`config.mk`:
```
export PLATFORM = ihp-sg13g2
export DESIGN_NAME = alu_bist_ctrl
export DESIGN_NICKNAME = d
export VERILOG_FILES = /design/src/rtl/alu_bist_pkg.sv /design/src/rtl/alu_bist_misr.sv /design/src/rtl/alu_bist_ctrl.sv
export SDC_FILE = /design/constraint.sdc
export NUM_CORES = 1
export LEC_CHECK = 0
export BUFFER_PORTS_ARGS = -buffer_cell sg13g2_buf_4
export CAP_MARGIN = 30
export CORE_ASPECT_RATIO = 1.1
export CORE_MARGIN = 20
export CORE_UTILIZATION = 53
export CTS_BUF_LIST = sg13g2_buf_16
export CTS_CLUSTER_DIAMETER = 30
export DETAILED_ROUTE_END_ITERATION = 12
export PLACE_DENSITY = 0.81
export SETUP_SLACK_MARGIN = 0.2
export SYNTH_ARGS = -nofsm -noshare
export SYNTH_HDL_FRONTEND = slang
export SYNTH_SLANG_ARGS = --single-unit
export TNS_END_PERCENT = 20
```
`constraint.sdc`:
```
create_clock -name clk -period 1.3 [get_ports clk]
set_input_delay 0.26 -clock clk [delete_from_list [all_inputs] [get_ports clk]]
set_output_delay 0.26 -clock clk [all_outputs]
set_load 0.01 [all_outputs]
```
`src/rtl/alu_bist_pkg.sv`:
```
// Shared types and helpers for the ALU built-in self-test controller:
// FSM state encoding, MISR polynomial/seed and the MISR step function.
package alu_bist_pkg;

  typedef enum logic [1:0] {
    ST_IDLE  = 2'd0,
    ST_DRIVE = 2'd1,
    ST_HOLD  = 2'd2,
    ST_DONE  = 2'd3
  } bist_state_e;

  localparam logic [15:0] MISR_POLY    = 16'h1021;
  localparam logic [15:0] DEFAULT_SEED = 16'hFFFF;
  localparam int unsigned DEF_WIDTH    = 4;
  localparam int unsigned DEF_OP_W     = 3;

  // Captured vector is {s, A, B, Y}.
  function automatic int unsigned res_w(input int unsigned width, input int unsigned op_w);
    return op_w + 3 * width;
  endfunction

  localparam int unsigned RES_W = res_w(DEF_WIDTH, DEF_OP_W);

  function automatic logic [15:0] misr_step(input logic [15:0] sig, input logic [15:0] din);
    return {sig[14:0], 1'b0} ^ (sig[15] ? MISR_POLY : 16'h0000) ^ din;
  endfunction

endpackage

```
`src/rtl/alu_bist_misr.sv`:
```
// 16-bit multiple-input signature register; load has priority over en.
module alu_bist_misr
  import alu_bist_pkg::*;
(
  input  logic        clk,
  input  logic        rst,
  input  logic        load,
  input  logic [15:0] seed,
  input  logic        en,
  input  logic [15:0] din,
  output logic [15:0] sig
);

  logic [15:0] sig_r;

  // Signature register: seed on reset/load, one fold per enabled edge.
  always_ff @(posedge clk) begin
    if (rst) begin
      sig_r <= seed;
    end else if (load) begin
      sig_r <= seed;
    end else if (en) begin
      sig_r <= misr_step(sig_r, din);
    end else begin
      sig_r <= sig_r;
    end
  end

  assign sig = sig_r;

endmodule

```
`src/rtl/alu_bist_ctrl.sv`:
```
// Self-test sequencer for the 4-bit ALU: walks every enabled op over all
// operand pairs, streams {s,A,B,Y} over valid/ready and signs Y into a MISR.
module alu_bist_ctrl
  import alu_bist_pkg::*;
#(
  parameter int unsigned          WIDTH    = 4,
  parameter int unsigned          OP_W     = 3,
  parameter logic [(2**OP_W)-1:0] OP_MASK  = 8'hFF,
  parameter int unsigned          SETTLE   = 1,
  parameter logic [15:0]          SIG_SEED = DEFAULT_SEED
) (
  input  logic                       clk,
  input  logic                       rst,
  input  logic                       start,
  input  logic [15:0]                exp_sig,
  output logic [WIDTH-1:0]           alu_a,
  output logic [WIDTH-1:0]           alu_b,
  output logic [OP_W-1:0]            alu_s,
  input  logic [WIDTH-1:0]           alu_y,
  output logic                       res_valid,
  input  logic                       res_ready,
  output logic [OP_W+3*WIDTH-1:0]    res_data,
  output logic                       busy,
  output logic                       done,
  output logic                       pass,
  output logic [15:0]                signature
);

  localparam int unsigned NUM_OPS = 2**OP_W;
  localparam int unsigned DATA_W  = res_w(WIDTH, OP_W);
  localparam int unsigned CNT_W   = (SETTLE > 1) ? $clog2(SETTLE) : 1;

  localparam logic [WIDTH-1:0]  OPND_ZERO = {WIDTH{1'b0}};
  localparam logic [WIDTH-1:0]  OPND_ONE  = WIDTH'(1'b1);
  localparam logic [WIDTH-1:0]  OPND_MAX  = {WIDTH{1'b1}};
  localparam logic [OP_W-1:0]   OP_ZERO   = {OP_W{1'b0}};
  localparam logic [CNT_W-1:0]  CNT_ZERO  = {CNT_W{1'b0}};
  localparam logic [CNT_W-1:0]  CNT_ONE   = CNT_W'(1'b1);
  localparam logic [CNT_W-1:0]  CNT_LAST  = CNT_W'(SETTLE - 1);
  localparam logic [DATA_W-1:0] DATA_ZERO = {DATA_W{1'b0}};

  bist_state_e       state_r, state_s;
  logic [CNT_W-1:0]  cnt_r, cnt_s;
  logic [WIDTH-1:0]  a_r, a_s, b_r, b_s;
  logic [OP_W-1:0]   s_r, s_s;
  logic [DATA_W-1:0] data_r, data_s;
  logic              valid_r, valid_s, busy_r, busy_s, done_r, done_s, pass_r, pass_s;
  logic              misr_load_s, misr_en_s;
  logic [OP_W-1:0]   first_op_s, next_op_s;
  logic              has_first_s, has_next_s;

  // Lowest enabled op, and the next enabled op above the current one.
  always_comb begin
    first_op_s  = OP_ZERO;
    has_first_s = 1'b0;
    next_op_s   = OP_ZERO;
    has_next_s  = 1'b0;
    for (int k = NUM_OPS - 1; k >= 0; k--) begin
      if (OP_MASK[k]) begin
        first_op_s  = OP_W'(k);
        has_first_s = 1'b1;
      end else begin
        has_first_s = has_first_s;
      end
      if (OP_MASK[k] && (k > int'(s_r))) begin
        next_op_s  = OP_W'(k);
        has_next_s = 1'b1;
      end else begin
        has_next_s = has_next_s;
      end
    end
  end

  // Next-state and next-output logic for the sweep FSM.
  always_comb begin
    state_s     = state_r;
    cnt_s       = cnt_r;
    a_s         = a_r;
    b_s         = b_r;
    s_s         = s_r;
    data_s      = data_r;
    valid_s     = valid_r;
    busy_s      = busy_r;
    done_s      = done_r;
    pass_s      = pass_r;
    misr_load_s = 1'b0;
    misr_en_s   = 1'b0;
    case (state_r)
      ST_IDLE, ST_DONE: begin
        if (start) begin
          misr_load_s = 1'b1;
          a_s         = OPND_ZERO;
          b_s         = OPND_ZERO;
          cnt_s       = CNT_ZERO;
          if (has_first_s) begin
            s_s     = first_op_s;
            busy_s  = 1'b1;
            done_s  = 1'b0;
            pass_s  = 1'b0;
            state_s = ST_DRIVE;
          end else begin
            // Nothing to sweep: finish immediately on the seed value.
            s_s     = OP_ZERO;
            busy_s  = 1'b0;
            done_s  = 1'b1;
            pass_s  = (SIG_SEED == exp_sig);
            state_s = ST_DONE;
          end
        end else begin
          state_s = state_r;
        end
      end
      ST_DRIVE: begin
        if (cnt_r == CNT_LAST) begin
          data_s    = {s_r, a_r, b_r, alu_y};
          valid_s   = 1'b1;
          misr_en_s = 1'b1;
          cnt_s     = CNT_ZERO;
          state_s   = ST_HOLD;
        end else begin
          cnt_s = cnt_r + CNT_ONE;
        end
      end
      ST_HOLD: begin
        if (res_ready) begin
          valid_s = 1'b0;
          state_s = ST_DRIVE;
          if (b_r != OPND_MAX) begin
            b_s = b_r + OPND_ONE;
          end else if (a_r != OPND_MAX) begin
            a_s = a_r + OPND_ONE;
            b_s = OPND_ZERO;
          end else if (has_next_s) begin
            s_s = next_op_s;
            a_s = OPND_ZERO;
            b_s = OPND_ZERO;
          end else begin
            busy_s  = 1'b0;
            done_s  = 1'b1;
            pass_s  = (signature == exp_sig);
            state_s = ST_DONE;
          end
        end else begin
          state_s = ST_HOLD;
        end
      end
      default: begin
        state_s = ST_IDLE;
      end
    endcase
  end

  // FSM, counters and output registers.
  always_ff @(posedge clk) begin
    if (rst) begin
      state_r <= ST_IDLE;
      cnt_r   <= CNT_ZERO;
      a_r     <= OPND_ZERO;
      b_r     <= OPND_ZERO;
      s_r     <= OP_ZERO;
      data_r  <= DATA_ZERO;
      valid_r <= 1'b0;
      busy_r  <= 1'b0;
      done_r  <= 1'b0;
      pass_r  <= 1'b0;
    end else begin
      state_r <= state_s;
      cnt_r   <= cnt_s;
      a_r     <= a_s;
      b_r     <= b_s;
      s_r     <= s_s;
      data_r  <= data_s;
      valid_r <= valid_s;
      busy_r  <= busy_s;
      done_r  <= done_s;
      pass_r  <= pass_s;
    end
  end

  alu_bist_misr u_misr (
    .clk  (clk),
    .rst  (rst),
    .load (misr_load_s),
    .seed (SIG_SEED),
    .en   (misr_en_s),
    .din  (16'(alu_y)),
    .sig  (signature)
  );

  assign alu_a     = a_r;
  assign alu_b     = b_r;
  assign alu_s     = s_r;
  assign res_data  = data_r;
  assign res_valid = valid_r;
  assign busy      = busy_r;
  assign done      = done_r;
  assign pass      = pass_r;

endmodule

```
==> results of run 1 <==
-- kinds of logic after synthesis --
logic type | after synthesis | synth area share [%]
buffers and inverters | 20 | 3.51
DFF | 48 | 53.5
muxes | 4 | 1.65
xor gates and xnor gates | 23 | 7.60
AOI/OAI and AO/OA | 33 | 7.15
and+or+nand+nor | 137 | 26.4
other | 1 | 0.165
-- critical path, stage by stage (launching register included) --
cell,delay [ps]
dfrbpq_2,190
nand4_1,160
buf_2,130
nor3_2,120
buf_1,100
nand3_1,130
a21oi_1,130
o21ai_1,100
-- path summary, 6_finish.rpt --
kind,depth (start not counted),from,slack [ps],end
max,7,alu_a[3],120,alu_s[1]
min reg2reg,2,res_data[0],300,res_data[0]
min,2,rst,260,res_data[3]
max reg2reg,7,alu_a[3],120,alu_s[1]
-- registers in the layout (all words and copies together) (netlist names), 2 cells and up --
signal / cells
u_misr.sig: 16
res_data: 15
alu_a: 4
alu_b: 4
alu_s: 3
state_r: 2
-- what timing repair did --
item | CTS | global route
setup endpoints to repair | 28 | 42
pin swaps | 8 | 11
endpoints found under the hold margin | 0 | 0
resized for setup | 5 | 10
setup buffers | 12 | 17
-- layer usage --
metal	track usage, %	part of all wire (%)
Metal3	11.5	40
Metal2	23.2	55
Metal5	0	0
Metal4	0	4.5
-- placed cells by master (no fill, tap or decap), types with 5 or more instances in the layout --
master,synthesis,layout
buf_4,0,72
nand2_1,70,69
tiehi,1,48
buf_1,9,48
dfrbpq_1,48,39
nand3_1,25,25
a21oi_1,25,23
inv_1,7,14
xnor2_1,12,12
xor2_1,11,11
dfrbpq_2,0,9
buf_16,0,9
nand4_1,8,8
nor2b_1,6,6
o21ai_1,5,5
and2_1,5,5
buf_2,3,5
-- area by class of cell --
type / instances / area, sq um
Clock buffer: 9 / 408
Clock inverter: 7 / 38.1
Fill cell: 288 / 1290
Inverter: 7 / 38.1
Multi-Input combinational cell: 197 / 1910
Sequential cell: 48 / 2370
Tie cell: 48 / 348
Timing Repair Buffer: 125 / 1440
-- power groups by stage --
stage	clock network [uW]	registers, uW	logic [uW]
floorplan	0	2070	198
global placement	0	2070	354
detailed placement	0	2070	362
CTS	1490	2050	374
global route	1550	2060	432
finish	1490	2060	393
-- per-stage QoR --
step	instance area [sq um]	instances
after detailed placement	5840	396
after global routing	6550	441
after floorplan	4750	313
after global placement	5840	396
final	6550	441
after CTS	6400	424
==> reports/qor.yml, run 1 <==
wl_metal2_um: 5770
root_buffer: "buf_16"
cts_buffers: 9
grtUsageTotal_pct: 8.27
tritoncts: "built"
fin_skew_ps: 2.57
drive_gt1_share_pct: 23.8
ys_ff_latch: 48
cp-start-kind: "flop"
area_delta_synth_final_pct: 49.2
p_int_uw: 3230
post-route-min-period_ps: 1180
yosysUniqueCellTypes: 29
synthFlopType: "dfrbpq_1"
p_per_area_nw_per_um2: 601
grt_pass1_vias: 2271
ys_top_cells_by_count: "nand2_1, dfrbpq_1, a21oi_1, nand3_1, xnor2_1"
num_vias: 2327
crit_path_end_kind: "flop"
tap_cells: 0
grt_overflow_total: 0
comb_power_share_pct: 10.0
firstDrtPassIters: 4
yosysTopAreaCell: "dfrbpq_1"
drv_fanout: 0
post-route-util_pct: 83.6
syn_avg_cell_area_sq_um: 16.5
grt_max_degree: 9
tns_ps: 0
cts_max_path_buffers: 2
viasPerCell: 5.28
holdWs_ps: 255
drt-total-wl_um: 10400
power_uw: 3940
hold_viol: 0
setup_viol: 0
rsz0062_at_grt: "yes"
yosysTopAreaCellShare_pct: 53.5
synth_area_leaders: "dfrbpq_1, nand2_1, a21oi_1, nand3_1, xnor2_1"
worstPathRequired_ps: 1330
maxCapViolCount: 0
vdd_ir_drop_max_v: 0.00842
crit_type: "flop to flop"
dp_hpwl_um: 7660
die_w_um: 127
core-area_sq_um: 7840
antenna_found_initial: 0
fmax_mhz: 847
seqPwrFrac_pct: 52.2
ant_nets: 0
route.detailed.drc: 0
wl_metal4_um: 465
yosysWarnings: 1
start_util_pct: 56.0
drt_iter0_drc: 130
synth.most_common_cell: "nand2_1"
crit_path_max_fanout: 3
worstMarginPinSlew_ps: 229
fin_ws_ps: 120
synth_area_sq_um: 4390
wl_metal3_um: 4200
cts.sinks: 48
dp_slack_ps: 35.7
postSynthCellCount: 266
h-tree-depth: 3
maxSlewViolCount: 0
clk_pin_slew_ps: 20
antennaDiodeCount: 0
leakage_uw: 0.135
switching_share_pct: 18.0
cp.arrival_ps: 1210
hp-class: "input port to flop"
cts_hold_buf: 0
slew_headroom_pct: 90.8
grt_first_pass_wirelength_um: 15400
die_h_um: 135
die_area_sq_um: 17200
io_buffer_count: 69
period_share_pct: 90.8
gp_congestion: 0.501
ys_seq_area_share_pct: 53.5
rows: 24
wire_per_inst_um: 23.7
ioPinCount: 70
fin_nets: 460
p_clk_share_pct: 37.8
clkLatencyLatePin_ps: 160
status: "completed"
p_switching_uw: 707
Note: power is estimated with default switching activity, not from simulation.
==> inputs of run 2 (changes only) <==
==> constraint.sdc (replaced) <==
create_clock -name clk -period 1.3 [get_ports clk]
set_input_delay 0.195 -clock clk [delete_from_list [all_inputs] [get_ports clk]]
set_output_delay 0.195 -clock clk [all_outputs]
set_load 0.01 [all_outputs]
==> run 2 against run 1 <==
Effect of this change:
- global-route usage about the same
- final cell count down 3.9%
- clock skew about the same
- register-to-register slack improved by 70 ps
- routed wire length decreased by 5.2%
- non-clock buffer count decreased by 17
- critical path depth did not move
- total power decreased by 0.42%
- utilization shrank 1.4 points
- via count fell by 3.9%
- critical path type unchanged
- largest cell class unchanged
==> reports/qor.yml, run 2 (synthesized netlist as in run 1, its figures left out) <==
status: "completed"  # unchanged
fin_nets: 443  # was 460
cpPeakStageDelay_ps: 180  # was 190 ps
route.detailed.drc: 0  # unchanged
drive_gt1_share_pct: 24.1  # was 23.8%
clkLatencyLatePin_ps: 160  # about the same
tns_ps: 0  # unchanged
fin_cells: 424  # was 441
grt_max_degree: 9  # unchanged
grt_first_pass_wirelength_um: 15300  # was 15400 um
grt_pass1_vias: 2226  # was 2271
cp-start-kind: "flop"  # unchanged
hold_viol: 0  # unchanged
grtUsageTotal_pct: 8.26  # was 8.27%
cp.arrival_ps: 1160  # was 1210 ps
crit_type: "flop to flop"  # unchanged
ioPinCount: 70  # unchanged
critPathSlowestCell: "dfrbpq_1"  # was dfrbpq_2
layout_common_cells: "buf_4, nand2_1, tiehi, dfrbpq_1, buf_1"  # was buf_4, nand2_1, tiehi, buf_1, dfrbpq_1
fmax_mhz: 898  # was 847 MHz
period_share_pct: 85.6  # was 90.8%
worstPathRequired_ps: 1340  # was 1330 ps
place_inst: 394  # was 396
grt_overflow_total: 0  # unchanged
io_buffer_count: 69  # unchanged
die_h_um: 135  # unchanged
hp-class: "input port to flop"  # unchanged
post-route-min-period_ps: 1110  # was 1180 ps
root_buffer: "buf_16"  # unchanged
rows: 24  # unchanged
die_area_sq_um: 17200  # unchanged
drt-total-wl_um: 9900  # was 10400 um
crit_path_end_kind: "flop"  # unchanged
cp_cell_sequence: "nand4_1 > buf_4 > nor4_2 > buf_1 > a21oi_2 > nand3_1 > mux2_1"  # was nand4_1 > buf_2 > nor3_2 > buf_1 > nand3_1 > a21oi_1 > o21ai_1
multi_input_area_sq_um: 1910  # about the same
start_util_pct: 56.0  # unchanged
p_per_area_nw_per_um2: 609  # was 601 nW/um^2
tritoncts: "built"  # unchanged
core-area_sq_um: 7840  # unchanged
antenna_found_initial: 0  # unchanged
ant_nets: 0  # unchanged
largest_reg_flops: 16  # unchanged
maxCapViolCount: 0  # unchanged
tap_cells: 0  # unchanged
hold_depth: 2  # unchanged
fin_skew_ps: 2.34  # was 2.57 ps
clk_pin_slew_ps: 20  # about the same
rsz0062_at_grt: "yes"  # unchanged
viasPerCell: 5.27  # was 5.28
cts.sinks: 48  # unchanged
seq_area_sq_um: 2360  # was 2370 sq um
setup_viol: 0  # unchanged
crit_path_max_fanout: 6  # was 3
wire_per_inst_um: 23.3  # was 23.7 um
reg2reg_depth: 7  # unchanged
h-tree-depth: 3  # unchanged
maxSlewViolCount: 0  # unchanged
firstDrtPassIters: 4  # unchanged
final_common_cell: "buf_4"  # unchanged
antennaDiodeCount: 0  # unchanged
dp_hpwl_um: 7700  # was 7660 um
gp_congestion: 0.504  # was 0.501
leakage_uw: 0.139  # was 0.135 uW
worstMarginPinSlew_ps: 236  # was 229 ps
slew_headroom_pct: 90.6  # was 90.8%
cts_max_path_buffers: 2  # unchanged
cts_buffers: 9  # unchanged
drv_fanout: 0  # unchanged
area_delta_synth_final_pct: 46.6  # was 49.2%
num_vias: 2236  # was 2327
vdd_ir_drop_max_v: 0.00592  # was 0.00842 V
die_w_um: 127  # unchanged
drt_iter0_drc: 133  # was 130
fillers: 303  # was 288
run 2: final timing paths:
check	endpoint	from	slack [ps]
hold reg to reg	res_data[8]	res_data[8]	300
hold / removal	res_data[3]	rst	180
setup reg to reg	alu_a[2]	alu_a[2]	190
setup / recovery	alu_a[2]	alu_a[2]	190
run 2: metrics by stage:
stage	util [%]	setup slack (ps)	area, sq um	total power [uW]	hold WS [ps]
finish	82.2	187	6440	3920	177
global placement	74.4	142	5830	2420	288
detailed placement	74.4	94.8	5830	2430	293
CTS	81.3	195	6380	3920	169
global route	82.2	110	6440	4020	171
floorplan	-	159	4750	2270	279
run 2: layout make-up:
| cell class | instances | area share, % |
|---|---|---|
| flip-flops and latches | 48 | 36.7 |
| multi-input cells | 197 | 29.7 |
| repair buffers | 108 | 20.7 |
| clock buffers | 9 | 6.34 |
| tie cells | 48 | 5.41 |
| clock inverters | 7 | 0.592 |
| inverters | 7 | 0.592 |
run 2: per-layer routing:
metal / vias to the layer above / global-route usage (%) / wire length (um)
Metal1: 1193 / - / -
Metal2: 977 / 22.8 / 5590
Metal3: 66 / 11.7 / 4030
Metal4: 0 / 0 / 282
Metal5: - / 0 / 0
run 2: where the power goes:
part,internal (uW),total [uW],switching (uW)
registers,2020,2050,37.5
logic,187,387,200
clock network,1020,1480,459
total,3220,3920,696
run 2: repair_timing:
item,CTS,global route
hold buffers,0,0
gates resized for setup,7,3
pin swaps,4,5
setup buffers,7,7
endpoints found under the setup margin,38,19
run 2: worst max-delay path: cells and delay by family, from the launching register on:
| family | cells | cell delay, ps |
|---|---|---|
| compound gates | 1 | 60 |
| buf+inv | 2 | 240 |
| flops | 1 | 180 |
| mux | 1 | 160 |
| simple gates | 3 | 360 |
==> inputs of run 3 (changes only) <==
- CORE_ASPECT_RATIO: 1.1 -> unset
- SETUP_SLACK_MARGIN: 0.2 -> 0.1
==> run 3 against run 2 <==
Effect of this change:
- register-to-register slack got worse by 40 ps
- largest power group unchanged
- critical path depth did not move
- global-route usage fell by 0.18 points
- sequential cell count is the same
- clock-buffer cell count unchanged
- combinational power increased by 2%
- routed wire length down 0.57%
- worst hold slack better by 22 ps
==> reports/qor.yml, run 3 (synthesized netlist as in run 1, its figures left out) <==
status: "completed"  # unchanged
use_metal4_pct: 0  # unchanged
area_delta_synth_final_pct: 45.4  # was 46.6%
cp_cell_sequence: "nand4_1 > buf_1 > nor4_2 > buf_1 > nor3_1 > xor2_1 > and2_1"  # was nand4_1 > buf_4 > nor4_2 > buf_1 > a21oi_2 > nand3_1 > mux2_1
clkLatencyLatePin_ps: 160  # about the same
antennaDiodeCount: 0  # unchanged
ant_nets: 0  # unchanged
largest_reg_flops: 16  # unchanged
cts_buffers: 9  # unchanged
worstMarginPinSlew_ps: 247  # was 236 ps
crit_path_max_fanout: 4  # was 6
drt-total-wl_um: 9840  # was 9900 um
r2r_setup_slack_ps: 150  # was 190 ps
tritoncts: "built"  # unchanged
rows: 23  # was 24
critical_path_buf_inv_count: 2  # unchanged
leakage_uw: 0.142  # was 0.139 uW
wire_per_inst_um: 23.3  # about the same
min_to: "res_data[3]"  # unchanged
grt_pass1_vias: 2234  # was 2226
startpoint: "alu_b[2]"  # was alu_a[2]
fmax_mhz: 868  # was 898 MHz
path_delay_family: "simple AND/OR/NAND/NOR gates"  # unchanged
rsz0062_at_grt: "yes"  # unchanged
layout_common_cells: "nand2_1, buf_4, dfrbpq_1, tiehi, buf_1"  # was buf_4, nand2_1, tiehi, dfrbpq_1, buf_1
maxSlewViolCount: 0  # unchanged
power_uw: 3890  # was 3920 uW
dp_hpwl_um: 7600  # was 7700 um
p_per_area_nw_per_um2: 609  # about the same
multi_input_area_sq_um: 1880  # was 1910 sq um
r2r-start: "alu_b[2]"  # was alu_a[2]
worstHoldStart: "rst"  # unchanged
fillers: 331  # was 303
r2r_end: "alu_b[2]"  # was alu_a[2]
setup_viol: 0  # unchanged
io_buffer_count: 69  # unchanged
antenna_found_initial: 0  # unchanged
crit_path_end_kind: "flop"  # unchanged
hp-class: "input port to flop"  # unchanged
crit_top_cell: "buf_1"
start_util_pct: 55.7  # was 56.0%
reg2reg_depth: 7  # unchanged
post-route-min-period_ps: 1150  # was 1110 ps
grtUsageTotal_pct: 8.07  # was 8.26%
grt_first_pass_wirelength_um: 15300  # about the same
gp_congestion: 0.498  # was 0.504
metal2_usage_pct: 22.3  # was 22.8%
maxCapViolCount: 0  # unchanged
cp.arrival_ps: 1200  # was 1160 ps
clk_pin_slew_ps: 20  # about the same
drt_iter0_drc: 118  # was 133
ioPinCount: 70  # unchanged
route.detailed.drc: 0  # unchanged
die_h_um: 131  # was 135 um
critPathSlowestCell: "dfrbpq_1"  # unchanged
period_share_pct: 88.6  # was 85.6%
worstPathRequired_ps: 1350  # was 1340 ps
fin_nets: 449  # was 443
hold_depth: 2  # unchanged
vdd_ir_drop_max_v: 0.00621  # was 0.00592 V
crit_type: "flop to flop"  # unchanged
slew_headroom_pct: 90.1  # was 90.6%
seq_area_sq_um: 2350  # was 2360 sq um
root_buffer: "buf_16"  # unchanged
cts.sinks: 48  # unchanged
viasPerCell: 5.15  # was 5.27
cts_max_path_buffers: 2  # unchanged
cp-start-kind: "flop"  # unchanged
drv_fanout: 0  # unchanged
fin_skew_ps: 0.964  # was 2.34 ps
grt_busiest_layer: "Metal2"  # unchanged
die_w_um: 131  # was 127 um
grt_overflow_total: 0  # unchanged
firstDrtPassIters: 4  # unchanged
drive_gt1_share_pct: 20.8  # was 24.1%
cpPeakStageDelay_ps: 180  # about the same
die_area_sq_um: 17200  # about the same
tap_cells: 0  # unchanged
hold_viol: 0  # unchanged
grt_max_degree: 9  # unchanged
core-area_sq_um: 7890  # was 7840 sq um
num_vias: 2180  # was 2236
use_metal3_pct: 11.4  # was 11.7%
tns_ps: 0  # unchanged
h-tree-depth: 3  # unchanged
## run 3: final cells by class
type | count | area share, %
Sequential cell | 48 | 36.8
Inverter | 7 | 0.597
Tie cell | 48 | 5.46
Clock buffer | 9 | 6.39
Timing Repair Buffer | 114 | 21.3
Multi-Input combinational cell | 197 | 29.4
## run 3: what timing repair did
action | CTS | global route
endpoints found under the setup margin | 1 | 25
setup buffers | 3 | 11
hold buffers | 0 | 0
cloned | 0 | 0
gates resized for setup | 0 | 3
pin swaps | 2 | 4
## run 3: per-layer routing
layer   share of wire [%]  vias up  wire length [um]
Metal4                1.1        0               106
Metal2                 59      965              5830
Metal3                 40       20              3910
Metal1                  -     1195                 -
Metal5                  0        -                 0
## run 3: how the worst max path moves through the flow
stage | to | slack [ps] | depth (start not counted)
after floorplan | pass | 110 | 5
after global placement | pass | 150 | 5
after detailed placement | pass | 120 | 5
after CTS | pass | 100 | 5
after global routing | alu_b[1] | 70 | 6
final | alu_b[2] | 150 | 7
## run 3: per-stage QoR
stage               std cells  setup slack, ps  util (%)  hold slack [ps]  instance area (sq um)
CTS                       412              105      79.9              192                   6300
floorplan                 313              106         -              279                   4730
global route              423             74.1      81.0              193                   6380
finish                    423              148      81.0              199                   6380
detailed placement        400              120      74.4              293                   5870
global placement          400              147      74.4              288                   5870
## run 3: power by group
part / total, uW / switching [uW] / internal, uW
Sequential: 2050 / 36.2 / 2010
Combinational: 395 / 202 / 192
Clock: 1450 / 441 / 1000
Total: 3890 / 679 / 3210
